$ cat src/rtl/cmm_arb_pkg.sv
// Shared types and the round-robin search helper for the cmm_rr_arb_eb arbiter.
package cmm_arb_pkg;

  localparam int MAX_REQ = 16;
  localparam int PTR_W   = 4;

  typedef enum logic {
    ARB_IDLE   = 1'b0,
    ARB_LOCKED = 1'b1
  } arb_state_e;

  typedef struct packed {
    logic             found;
    logic [PTR_W-1:0] idx;
  } rr_pick_t;

  // First set bit of req at or after ptr, wrapping modulo n; descending loop so the lowest offset wins.
  function automatic rr_pick_t rr_pick(input logic [MAX_REQ-1:0] req,
                                       input logic [PTR_W-1:0]   ptr,
                                       input int                 n);
    rr_pick_t res;
    int       k;
    res = '0;
    for (int i = MAX_REQ - 1; i >= 0; i--) begin
      if (i < n) begin
        k = int'(ptr) + i;
        if (k >= n) begin
          k = k - n;
        end else begin
          k = k;
        end
        if (req[PTR_W'(k)]) begin
          res.found = 1'b1;
          res.idx   = PTR_W'(k);
        end else begin
          res = res;
        end
      end else begin
        res = res;
      end
    end
    return res;
  endfunction

endpackage

$ cat src/rtl/cmm_rr_arb_eb_if.sv
// Requester-side and downstream handshake bundle of the cmm_rr_arb_eb arbiter.
interface cmm_rr_arb_eb_if #(
  parameter int NREQ   = 4,
  parameter int DWIDTH = 16
);
  localparam int IDW = $clog2(NREQ);

  logic [NREQ-1:0]        i_valid;
  logic [NREQ-1:0]        i_last;
  logic [NREQ*DWIDTH-1:0] i_data;
  logic [NREQ-1:0]        o_ready;
  logic                   o_valid;
  logic                   o_last;
  logic [DWIDTH-1:0]      o_data;
  logic [IDW-1:0]         o_id;
  logic                   i_ready;

  modport slave (
    input  i_valid, i_last, i_data, i_ready,
    output o_ready, o_valid, o_last, o_data, o_id
  );

  modport master (
    output i_valid, i_last, i_data, i_ready,
    input  o_ready, o_valid, o_last, o_data, o_id
  );
endinterface

$ cat src/rtl/cmm_arb_obuf.sv
// Two-entry elastic buffer holding {last, id, data}; accept enable comes from registered count only.
module cmm_arb_obuf #(
  parameter int DWIDTH = 16,
  parameter int IDW    = 2
) (
  input  logic              i_clk,
  input  logic              rst,
  input  logic              i_push,
  input  logic              i_push_last,
  input  logic [IDW-1:0]    i_push_id,
  input  logic [DWIDTH-1:0] i_push_data,
  output logic              o_buf_rdy,
  input  logic              i_ready,
  output logic              o_valid,
  output logic              o_last,
  output logic [IDW-1:0]    o_id,
  output logic [DWIDTH-1:0] o_data
);
  localparam int EW = 1 + IDW + DWIDTH;

  logic [EW-1:0] r_mem [2];
  logic          r_head;
  logic          r_tail;
  logic [1:0]    r_count;
  logic          w_push;
  logic          w_pop;

  assign o_buf_rdy = (r_count < 2'd2);
  assign w_push    = i_push & o_buf_rdy;
  assign w_pop     = (r_count != 2'd0) & i_ready;

  // Storage, pointers and occupancy; push and pop together leave the count unchanged.
  always_ff @(posedge i_clk) begin
    if (rst) begin
      r_mem[0] <= '0;
      r_mem[1] <= '0;
      r_head   <= 1'b0;
      r_tail   <= 1'b0;
      r_count  <= 2'd0;
    end else begin
      if (w_push) begin
        r_mem[r_tail] <= {i_push_last, i_push_id, i_push_data};
        r_tail        <= ~r_tail;
      end else begin
        r_tail <= r_tail;
      end
      if (w_pop) begin
        r_head <= ~r_head;
      end else begin
        r_head <= r_head;
      end
      case ({w_push, w_pop})
        2'b10:   r_count <= r_count + 2'd1;
        2'b01:   r_count <= r_count - 2'd1;
        default: r_count <= r_count;
      endcase
    end
  end

  assign {o_last, o_id, o_data} = r_mem[r_head];
  assign o_valid                = (r_count != 2'd0);

endmodule

$ cat src/rtl/cmm_rr_arb_eb.sv
// Round-robin arbiter with packet lock sharing one 2-slot elastic buffer among NREQ requesters.
module cmm_rr_arb_eb
  import cmm_arb_pkg::*;
#(
  parameter int NREQ   = 4,
  parameter int DWIDTH = 16
) (
  input logic            i_clk,
  input logic            rst,
  cmm_rr_arb_eb_if.slave bus
);
  localparam int             IDW      = $clog2(NREQ);
  localparam logic [IDW-1:0] LAST_IDX = IDW'(NREQ - 1);

  arb_state_e        r_state;
  arb_state_e        w_state_nxt;
  logic [IDW-1:0]    r_rr_ptr;
  logic [IDW-1:0]    w_rr_nxt;
  logic [IDW-1:0]    r_lock_id;
  logic [IDW-1:0]    w_lock_nxt;
  logic [IDW-1:0]    w_sel;
  logic [NREQ-1:0]   w_ready;
  logic              w_push;
  logic              w_buf_rdy;
  logic [DWIDTH-1:0] w_push_data;
  rr_pick_t          w_pick;

  function automatic logic [IDW-1:0] next_idx(input logic [IDW-1:0] idx);
    return (idx == LAST_IDX) ? '0 : idx + IDW'(1);
  endfunction

  assign w_pick      = rr_pick(MAX_REQ'(bus.i_valid), PTR_W'(r_rr_ptr), NREQ);
  assign w_push_data = bus.i_data[w_sel*DWIDTH +: DWIDTH];
  assign bus.o_ready = w_ready;

  // Grant, push and next-state decode; ready is forced low while rst is asserted.
  always_comb begin
    w_state_nxt = r_state;
    w_rr_nxt    = r_rr_ptr;
    w_lock_nxt  = r_lock_id;
    w_sel       = r_lock_id;
    w_ready     = '0;
    w_push      = 1'b0;
    case (r_state)
      ARB_IDLE: begin
        w_sel = w_pick.idx[IDW-1:0];
        if (w_pick.found && !rst) begin
          w_ready[w_sel] = w_buf_rdy;
          w_push         = bus.i_valid[w_sel] & w_buf_rdy;
        end else begin
          w_push = 1'b0;
        end
        if (w_push && bus.i_last[w_sel]) begin
          w_rr_nxt = next_idx(w_sel);
        end else if (w_push) begin
          w_state_nxt = ARB_LOCKED;
          w_lock_nxt  = w_sel;
        end else begin
          w_state_nxt = ARB_IDLE;
        end
      end
      ARB_LOCKED: begin
        if (!rst) begin
          w_ready[r_lock_id] = w_buf_rdy;
          w_push             = bus.i_valid[r_lock_id] & w_buf_rdy;
        end else begin
          w_push = 1'b0;
        end
        if (w_push && bus.i_last[r_lock_id]) begin
          w_state_nxt = ARB_IDLE;
          w_rr_nxt    = next_idx(r_lock_id);
        end else begin
          w_state_nxt = ARB_LOCKED;
        end
      end
      default: begin
        w_state_nxt = ARB_IDLE;
      end
    endcase
  end

  // Arbiter state, round-robin pointer and locked owner.
  always_ff @(posedge i_clk) begin
    if (rst) begin
      r_state   <= ARB_IDLE;
      r_rr_ptr  <= '0;
      r_lock_id <= '0;
    end else begin
      r_state   <= w_state_nxt;
      r_rr_ptr  <= w_rr_nxt;
      r_lock_id <= w_lock_nxt;
    end
  end

  cmm_arb_obuf #(
    .DWIDTH (DWIDTH),
    .IDW    (IDW)
  ) u_obuf (
    .i_clk       (i_clk),
    .rst         (rst),
    .i_push      (w_push),
    .i_push_last (bus.i_last[w_sel]),
    .i_push_id   (w_sel),
    .i_push_data (w_push_data),
    .o_buf_rdy   (w_buf_rdy),
    .i_ready     (bus.i_ready),
    .o_valid     (bus.o_valid),
    .o_last      (bus.o_last),
    .o_id        (bus.o_id),
    .o_data      (bus.o_data)
  );

endmodule
$ cat src/flat_wrapper.sv
// flat-port wrapper written by rule: the top's interface ports become plain ports
module cmm_rr_arb_eb_flat import cmm_arb_pkg::*;
#(
  parameter int NREQ   = 4,
  parameter int DWIDTH = 16
)
  (i_clk, rst, bus_i_valid, bus_i_last, bus_i_data, bus_i_ready, bus_o_ready, bus_o_valid, bus_o_last, bus_o_data, bus_o_id);
  cmm_rr_arb_eb_if #(.NREQ(NREQ), .DWIDTH(DWIDTH)) bus_i ();
  input logic i_clk;
  input logic rst;
  input wire logic [$bits(bus_i.i_valid)-1:0] bus_i_valid;
  input wire logic [$bits(bus_i.i_last)-1:0] bus_i_last;
  input wire logic [$bits(bus_i.i_data)-1:0] bus_i_data;
  input wire logic [$bits(bus_i.i_ready)-1:0] bus_i_ready;
  output wire logic [$bits(bus_i.o_ready)-1:0] bus_o_ready;
  output wire logic [$bits(bus_i.o_valid)-1:0] bus_o_valid;
  output wire logic [$bits(bus_i.o_last)-1:0] bus_o_last;
  output wire logic [$bits(bus_i.o_data)-1:0] bus_o_data;
  output wire logic [$bits(bus_i.o_id)-1:0] bus_o_id;
  assign bus_i.i_valid = bus_i_valid;
  assign bus_i.i_last = bus_i_last;
  assign bus_i.i_data = bus_i_data;
  assign bus_i.i_ready = bus_i_ready;
  assign bus_o_ready = bus_i.o_ready;
  assign bus_o_valid = bus_i.o_valid;
  assign bus_o_last = bus_i.o_last;
  assign bus_o_data = bus_i.o_data;
  assign bus_o_id = bus_i.o_id;
  cmm_rr_arb_eb #(.NREQ(NREQ), .DWIDTH(DWIDTH)) u_core (.i_clk(i_clk), .rst(rst), .bus(bus_i));
endmodule
$ cat config.mk
export PLATFORM = asap7
export DESIGN_NAME = cmm_rr_arb_eb_flat
export DESIGN_NICKNAME = d
export VERILOG_FILES = /design/src/rtl/cmm_arb_pkg.sv /design/src/rtl/cmm_rr_arb_eb_if.sv /design/src/rtl/cmm_arb_obuf.sv /design/src/rtl/cmm_rr_arb_eb.sv /design/src/flat_wrapper.sv
export SDC_FILE = /design/constraint.sdc
export NUM_CORES = 1
export LEC_CHECK = 0
export BUFFER_PORTS_ARGS = -buffer_cell BUFx2_ASAP7_75t_R
export CORE_AREA = 1 1 11 11.2
export CORNER = WC
export DETAILED_ROUTE_END_ITERATION = 12
export DIE_AREA = 0 0 12 12.2
export PLACE_DENSITY_LB_ADDON = 0.1
export SLEW_MARGIN = 15
export SYNTH_ARGS = -nofsm -noshare
export SYNTH_HDL_FRONTEND = slang
export SYNTH_SLANG_ARGS = --single-unit
$ cat constraint.sdc
# times in ps, capacitances in fF
create_clock -name i_clk -period 1160 [get_ports i_clk]
set_input_delay 58 -clock i_clk [delete_from_list [all_inputs] [get_ports i_clk]]
set_output_delay 58 -clock i_clk [all_outputs]
set_load 1 [all_outputs]
After elaboration in Yosys (flattened, before gate mapping)
Memory sizes are Yosys's and may differ from the RTL's. A register that Yosys moved wholly into a read port is not among the register bits.
Cells that the tools add are included.
{ "totals": {"register_bits": 9, "ramBits": 38, "input_bits": 75, "output_inout_bits": 24, "elab_cells": 123, "mem_count": 1} }
{ "memory_table": {"columns": ["memory", "words", "width", "read_ports", "rd_clocked_by_memory_dff", "write_ports", "line_no", "text"], "rows": [
  ["u_core.u_obuf.r_mem", 2, 19, 1, 1, 2, "cmm_arb_obuf.sv:21", "logic [EW-1:0] r_mem [2];"]
]} }
{ "classes": {"add_sub_neg": 11, "n_lt_le_gt_ge": 14, "eq_ne": 6, "shift": 1, "muxes": 63, "bitwise_logic": 10, "reduce_logical": 11} }
{ "ops": {"columns": ["op", "count"], "rows": [
  ["$ge A32 B4 Y1 const B", 3],
  ["$shiftx A64 B7 Y16", 1],
  ["$mux W1", 31],
  ["$lt A4 B6 Y1 const B", 4],
  ["$mux W4", 6],
  ["$mux W5", 4],
  ["$mux W19", 1],
  ["$reduce_or A19 Y1", 1],
  ["$bmux W1 S4", 4],
  ["$sub A4 B4 Y4 const B", 3],
  ["$bmux W1 S2", 5],
  ["$mux W2", 5],
  ["$lt A2 B3 Y1 const B", 3],
  ["$and A4 B4 Y4", 2],
  ["$pmux W2 S2", 2],
  ["$pmux W4 S2", 1],
  ["$add A2 B1 Y2 const B", 3],
  ["$add A2 B2 Y3 const B", 2],
  ["$eq A2 B2 Y1 const B", 3],
  ["$logic_and A1 B1 Y1", 5],
  ["$and A1 B1 Y1", 4],
  ["$demux W1 S2", 2],
  ["$ge A2 B1 Y1 const B", 2],
  ["$not A1 Y1", 4],
  ["other kinds (13)", 15]
]} }

Depth between registers and ports, before layout
Gate-level depths: netlist (run 1).
{ "depth": {"word_depth": 22, "ltp_mapped": 10, "mapped_depth_nobuf": 6} }

Modules after synthesis
A second synthesis (run 1) with hierarchy kept.
{ "unflattened": {"cells_unflattened": 449, "hier_area_um2": 52.503} }
{ "by_module_without_submodules": {"columns": ["mod", "instances", "cells_per_inst", "area_per_inst_um2", "seq_area_each_um2"], "rows": [
  ["cmm_arb_obuf", 1, 253, 32.980, 12.539],
  ["cmm_rr_arb_eb", 1, 196, 19.523, 1.458]
]} }

Worst setup path after synthesis (run 1)
Ideal clock, no wire load.
{ "synth_path": {"path_kind": "register to register", "from": "register u_core.r_rr_ptr[1]", "to": "memory u_core.u_obuf.r_mem[0][10] (netlist name)", "setup_ps": 10.2, "arrival_ps": 451.0, "required_ps": 1149.8, "path_slack_ps": 698.9, "path_stages_with_launch": 9, "n_path_buf": 2, "path_cell_list": "DFFHQNx1 > INVx1 > AO21x1 > OA211x2 > BUFx2 > BUFx2 > OA21x2 > AO21x1 > AO221x1"} }
{ "synth_rtl": {"columns": ["element", "line_no", "text"], "rows": [
  ["from (decl)", "cmm_rr_arb_eb.sv:17", "logic [IDW-1:0] r_rr_ptr;"],
  ["from (signal assigned)", "cmm_rr_arb_eb.sv:90", "r_rr_ptr <= w_rr_nxt;"],
  ["to (decl)", "cmm_arb_obuf.sv:21", null]
]} }

==> results.json, run 1 <==
{
  "cts_sinks": 48,
  "coreArea_um2": 99.3,
  "via_per_inst": 7.56,
  "cpPeakStageDelay_ps": 151,
  "p_per_area_mw_per_mm2": 3450,
  "die_h_um": 12.2,
  "ir_worst_vdd_mv": 1.20,
  "r2r-end": "u_core.u_obuf.r_mem[1][4]",
  "fmax_mhz": 1430,
  "finClkSkew_ps": 8.09,
  "r2r_cells": 6,
  "finalWirelength_um": 1240,
  "tns_ps": 0,
  "worst-endpoint-arrival_ps": 761,
  "post-place-ws_ps": 482,
  "drc_errors": 0,
  "reg2reg_slack_ps": 461,
  "num_rows": 37,
  "grtUsageTotal_pct": 10.1,
  "synthesis.area_um2": 53.1,
  "drive_gt1_share_pct": 46.7,
  "grt_max_degree": 34,
  "p_leak_uw": 0.719,
  "post_cts_resized": 0,
  "first_iter_violations": 163,
  "worst_pin_slew_ps": 246,
  "dieArea_um2": 146,
  "cts_tree": "built",
  "path_class": "register to register",
  "cts_setup_buffers": 0,
  "cp_top_family": "simple AND/OR/NAND/NOR gates",
  "post-dp-hpwl_um": 905,
  "hold_path_depth": 2,
  "pwr-share-seq_pct": 36.5,
  "crit_buf_inv": 1,
  "combPwrFrac_pct": 54.4,
  "whs_endpoint": "u_core.r_state",
  "avgSynthCellArea_um2": 0.120,
  "hold_viol_final": 0,
  "fin_crit_ps": 699,
  "die_w_um": 12,
  "drt_pre_antenna_iters": 4,
  "ys_types": 33,
  "hp-class": "input port to register",
  "htreeDepth": 2,
  "crit_slowest_cell": "DFFHQNx1",
  "cp_max_fo": 22,
  "area_growth_syn_to_layout_pct": 11.6,
  "root_buffer": "BUFx2",
  "grt_pass1_wl_um": 1950,
  "setup_slack_ps": 461,
  "hold_slack_ps": 27.1,
  "finalNetCount": 582,
  "r2r_start": "u_core.r_lock_id[1]",
  "critPathLaunch": "u_core.r_lock_id[1]",
  "place_congestion": 0.546,
  "finalInstanceArea_um2": 59.2,
  "io_buffers": 98,
  "antenna_cells": 0,
  "required_ps": 1222,
  "vias": 4400,
  "numCtsBuffers": 5,
  "place_area_um2": 58.6,
  "p_clk_share_pct": 9.1,
  "clock_path_buffers": 2,
  "startpoint_type": "register",
  "post-route-period-util_pct": 60.2,
  "synthCells": 441,
  "io_pins": 99,
  "ys_seq_elements": 48,
  "max-slew-margin-rel_pct": 23.1,
  "synth.yosys.seq_area_share_pct": 26.4,
  "internal_power_uw": 129,
  "power.switching_uw": 74.7,
  "clk-insertion-delay-late_ps": 84,
  "start_util_pct": 53.5,
  "postSynthNetCount": 516,
  "cts_hold_buf": 0,
  "utilization_pct": 59.7,
  "ant_nets": 0,
  "worstHoldStart": "rst",
  "clk_pin_slew_worst_paths_ps": 65,
  "finalMaxSlewViolations": 0,
  "first_global_vias": 4208,
  "end_kind": "register",
  "rsz0062_at_grt": "false",
  "cap_violations": 0,
  "grt-ovfl-total": 0,
  "setup_viol": 0,
  "crit_chain": "INVx1, AO211x2, AO32x1, NAND2x1, NOR2x1, AO221x1",
  "post_drt_wl_per_cell_um": 2.12,
  "status": "finished, final reports clean",
  "yosys_warnings": 1,
  "sw_frac_of_total_pct": 36.6
}
==> worst max-delay path by stage <==
| stage | to | slack (ps) | cells past startpoint |
|---|---|---|---|
| after floorplan | u_core.u_obuf.r_mem[0][10] | 699 | 8 |
| final | u_core.u_obuf.r_mem[1][4] | 461 | 6 |
| after CTS | u_core.u_obuf.r_mem[1][4] | 469 | 6 |
| after global placement | u_core.u_obuf.r_mem[1][1] | 499 | 6 |
| after detailed placement | u_core.u_obuf.r_mem[0][1] | 482 | 6 |
| after global routing | u_core.u_obuf.r_mem[1][4] | 436 | 6 |
==> power groups by stage <==
stage	logic, µW	clock network (µW)	registers (µW)
floorplan	95.8	0	73.6
global placement	110	0	76.4
detailed placement	111	0	76.5
CTS	111	18.6	74.7
global route	117	19.6	75.8
finish	111	18.6	74.6
==> cell usage in the layout, fill, tap and decap left out, types with 2 or more instances in the layout <==
cell      count
AND4x1        2
DFFHQNx1     47
OR2x2         3
AO21x1       29
AND5x1        2
XNOR2x2       2
INVx1        34
OAI21x1       7
AND3x1       24
AO32x1        5
AO221x1      36
AND2x2        8
AO211x2       2
BUFx2       105
OA21x2       91
NAND2x1      27
OR4x1         4
OA211x2      16
AOI211x1      4
AO22x1        2
XOR2x2        2
NOR2x1       44
BUFx4f        2
==> flip-flops by register name, indices dropped and copies added (netlist names), named ones only <==
register / count
u_core.r_rr_ptr: 2
u_core.r_state: 1
u_core.u_obuf.r_count: 2
u_core.u_obuf.r_head: 1
u_core.r_lock_id: 2
u_core.u_obuf.r_mem: 38
u_core.u_obuf.r_tail: 1
==> synthesized netlist by cell type (all sizes together) <==
master / number / area [µm²]
OR2: 3 / 0.262
AO32: 5 / 0.583
AO221: 36 / 5.25
BUF: 42 / 4.05
AO211: 2 / 0.467
AND2: 9 / 0.846
AND4: 2 / 0.204
AO21: 29 / 2.54
OR4: 4 / 0.408
AND5: 2 / 0.233
AOI211: 4 / 0.700
AO22: 2 / 0.262
XOR2: 2 / 0.321
NOR2: 44 / 3.85
NAND3: 1 / 0.160
AND3: 24 / 2.10
OA211: 16 / 1.87
XNOR2: 2 / 0.321
AOI221: 1 / 0.204
OAI21: 7 / 0.816
INV: 35 / 1.55
OR3: 1 / 0.0875
OA31: 1 / 0.219
OA21: 91 / 9.29
DFFHQN: 48 / 14.0
NAND2: 27 / 2.36
AOI21: 1 / 0.117
==> cell type report <==
class | instances | area (µm²)
fill | 571 | 40.0
sequential | 48 | 14.0
tap | 74 | 2.16
clock inverter | 1 | 0.0729
multi-input combinational | 316 | 33.5
inverter | 35 | 1.55
clock buffer | 7 | 0.598
timing repair buffer | 101 | 7.38
==> worst reg2reg max path, stage by stage (launching register included) <==
cell      delay, ps
DFFHQNx1        151
INVx1            77
AO211x2          65
AO32x1           67
NAND2x1         103
NOR2x1          130
AO221x1          85
==> through the flow <==
stage | total power (µW) | cells
3_5_place_dp | 188 | 574
3_3_place_gp | 187 | 574
6_report | 204 | 582
2_1_floorplan | 169 | 441
4_1_cts | 205 | 582
5_1_grt | 212 | 582
==> logic make-up after synthesis <==
kind of cell,synth area share [%]
AOI/OAI and AO/OA,42.0
xor gates and xnor gates,1.21
buffers and inverters,10.6
DFF,26.4
and+or+nand+nor,19.8
==> routing by layer <==
metal  vias to the layer above  GRT usage, %  wire (µm)
M1                        1725             -          -
M2                        2331          21.9        445
M3                         275          21.6        623
M4                          69          2.25        109
M5                           0          3.04         56
M6                           0             0          0
M7                           -             0          0
No activity file was read; power rests on OpenSTA's default activity.
==> run 2: changes to the inputs <==
Clock period 1160 ps to 710 ps, I/O delays scaled along.
==> run 2 against run 1 <==
Worst setup slack worse by 340 ps. First-iteration DRC count down 24%. Global-route usage up 0.36 points. Power up 65%. Core utilization up 0.26 points. Clock-buffer cell count unchanged. Critical path type unchanged. Sequential power up 66%. Non-clock buffer count up 3.
==> results.json, run 2 (synthesis gave the netlist of run 1 again) <==
{
  "status": "finished, final reports clean",
  "worstHoldStart": "bus_i_ready",
  "ir_worst_vdd_mv": 1.96,
  "multi_input_area_um2": 33.5,
  "largest_register_ff_count": 38,
  "rsz0062_at_grt": "false",
  "setup_viol": 0,
  "seqCellArea_um2": 14.0,
  "finClkSkew_ps": 8.96,
  "top_register": "u_core.u_obuf.r_mem",
  "nFillCells": 587,
  "die_h_um": 12.2,
  "cts_hold_buf": 0,
  "clock_path_buffers": 2,
  "path_class": "register to register",
  "post_cts_resized": 0,
  "m4_length_um": 105,
  "clk_pin_slew_worst_paths_ps": 69,
  "end_kind": "register",
  "antenna_cells": 0,
  "cap_violations": 0,
  "io_buffers": 98,
  "area_growth_syn_to_layout_pct": 12.1,
  "drt_pre_antenna_iters": 4,
  "r2r_start": "u_core.r_lock_id[1]",
  "first_iter_violations": 124,
  "required_ps": 777,
  "hold_path_depth": 4,
  "via_per_inst": 7.52,
  "htreeDepth": 2,
  "worst-endpoint-arrival_ps": 654,
  "grt_max_degree": 34,
  "num_rows": 37,
  "numCtsBuffers": 5,
  "crit_slowest_cell": "DFFHQNx1",
  "dieArea_um2": 146,
  "hp-class": "input port to register",
  "totalPowerFinal_uw": 336,
  "r2r-end": "u_core.u_obuf.r_mem[1][11]",
  "vias": 4397,
  "wl_m3_um": 638,
  "hold_slack_ps": 10.3,
  "grtUsageTotal_pct": 10.4,
  "post_drt_wl_per_cell_um": 2.16,
  "final_cell_mix": "109 x BUFx2, 91 x OA21x2, 47 x DFFHQNx1",
  "drive_gt1_share_pct": 47.0,
  "die_w_um": 12,
  "hold_viol_final": 0,
  "fmax_mhz": 1700,
  "startpoint_type": "register",
  "ant_nets": 0,
  "grt_pass1_wl_um": 2000,
  "place_area_um2": 58.8,
  "cts_sinks": 48,
  "fin_crit_ps": 588,
  "drc_errors": 0,
  "mostFrequentLayoutCell": "BUFx2",
  "whs_endpoint": "u_core.u_obuf.r_count[1]",
  "first_global_vias": 4291,
  "finalMaxSlewViolations": 0,
  "crit_chain": "INVx1, AO211x2, AO32x1, NAND2x1, NOR2x1, AO221x1",
  "drt-m2-wl_um": 454,
  "p_leak_uw": 0.724,
  "finalInstanceArea_um2": 59.5,
  "cts_setup_buffers": 0,
  "post-dp-hpwl_um": 888,
  "finalNetCount": 585,
  "max-slew-margin-rel_pct": 38.8,
  "coreArea_um2": 99.3,
  "clk-insertion-delay-late_ps": 87,
  "place_congestion": 0.539,
  "cts_tree": "built",
  "reg2reg_slack_ps": 122,
  "p_per_area_mw_per_mm2": 5650,
  "grt-ovfl-total": 0,
  "utilization_pct": 59.9,
  "dr.max_layer_used": "M5",
  "finalWirelength_um": 1260,
  "tns_ps": 0,
  "start_util_pct": 53.5,
  "worst_pin_slew_ps": 196,
  "post-route-period-util_pct": 82.8,
  "root_buffer": "BUFx2",
  "cpPeakStageDelay_ps": 152,
  "r2r_cells": 6,
  "cp_max_fo": 17,
  "io_pins": 99
}
==> run 2: cell type report <==
type | instances | area share (%)
clock inverter | 1 | 0.123
inverter | 35 | 2.60
tap | 74 | 3.63
sequential | 48 | 23.6
timing repair buffer | 104 | 12.8
clock buffer | 7 | 1.08
multi-input combinational | 316 | 56.3
==> run 2: routing by layer <==
| metal | up-vias | GRT usage, % |
|---|---|---|
| M1 | 1731 | - |
| M2 | 2346 | 21.7 |
| M3 | 251 | 22.8 |
| M4 | 69 | 2.70 |
| M5 | 0 | 3.34 |
| M6 | 0 | 0 |
| M7 | - | 0 |
==> run 2: critical path, delay by kind of cell, from the launching register on <==
kind            cells  cell delay (ps)
buf+inv             1               74
compound gates      3              211
simple gates        2              126
flops               1              152
==> run 2: worst max path at each step <==
stage,to,startpoint,slack [ps],cells past startpoint
floorplan,u_core.u_obuf.r_mem[1][10],u_core.r_rr_ptr[1],249,8
global placement,u_core.u_obuf.r_mem[1][7],u_core.r_lock_id[1],152,6
detailed placement,u_core.u_obuf.r_mem[1][3],u_core.r_lock_id[1],139,6
CTS,u_core.u_obuf.r_mem[1][3],u_core.r_lock_id[1],129,6
global route,u_core.u_obuf.r_mem[1][3],u_core.r_lock_id[1],102,6
finish,u_core.u_obuf.r_mem[1][11],u_core.r_lock_id[1],122,6
==> run 2: per-stage QoR <==
stage               instances  worst slack, ps
floorplan                 441              249
global placement          577              152
detailed placement        577              139
CTS                       585              129
global route              585              102
finish                    585              122
==> run 2: report_power, final <==
group	internal, µW	switching (µW)
clock	11.9	20.8
sequential	102	21.9
combinational	99.0	80.5
total	213	123
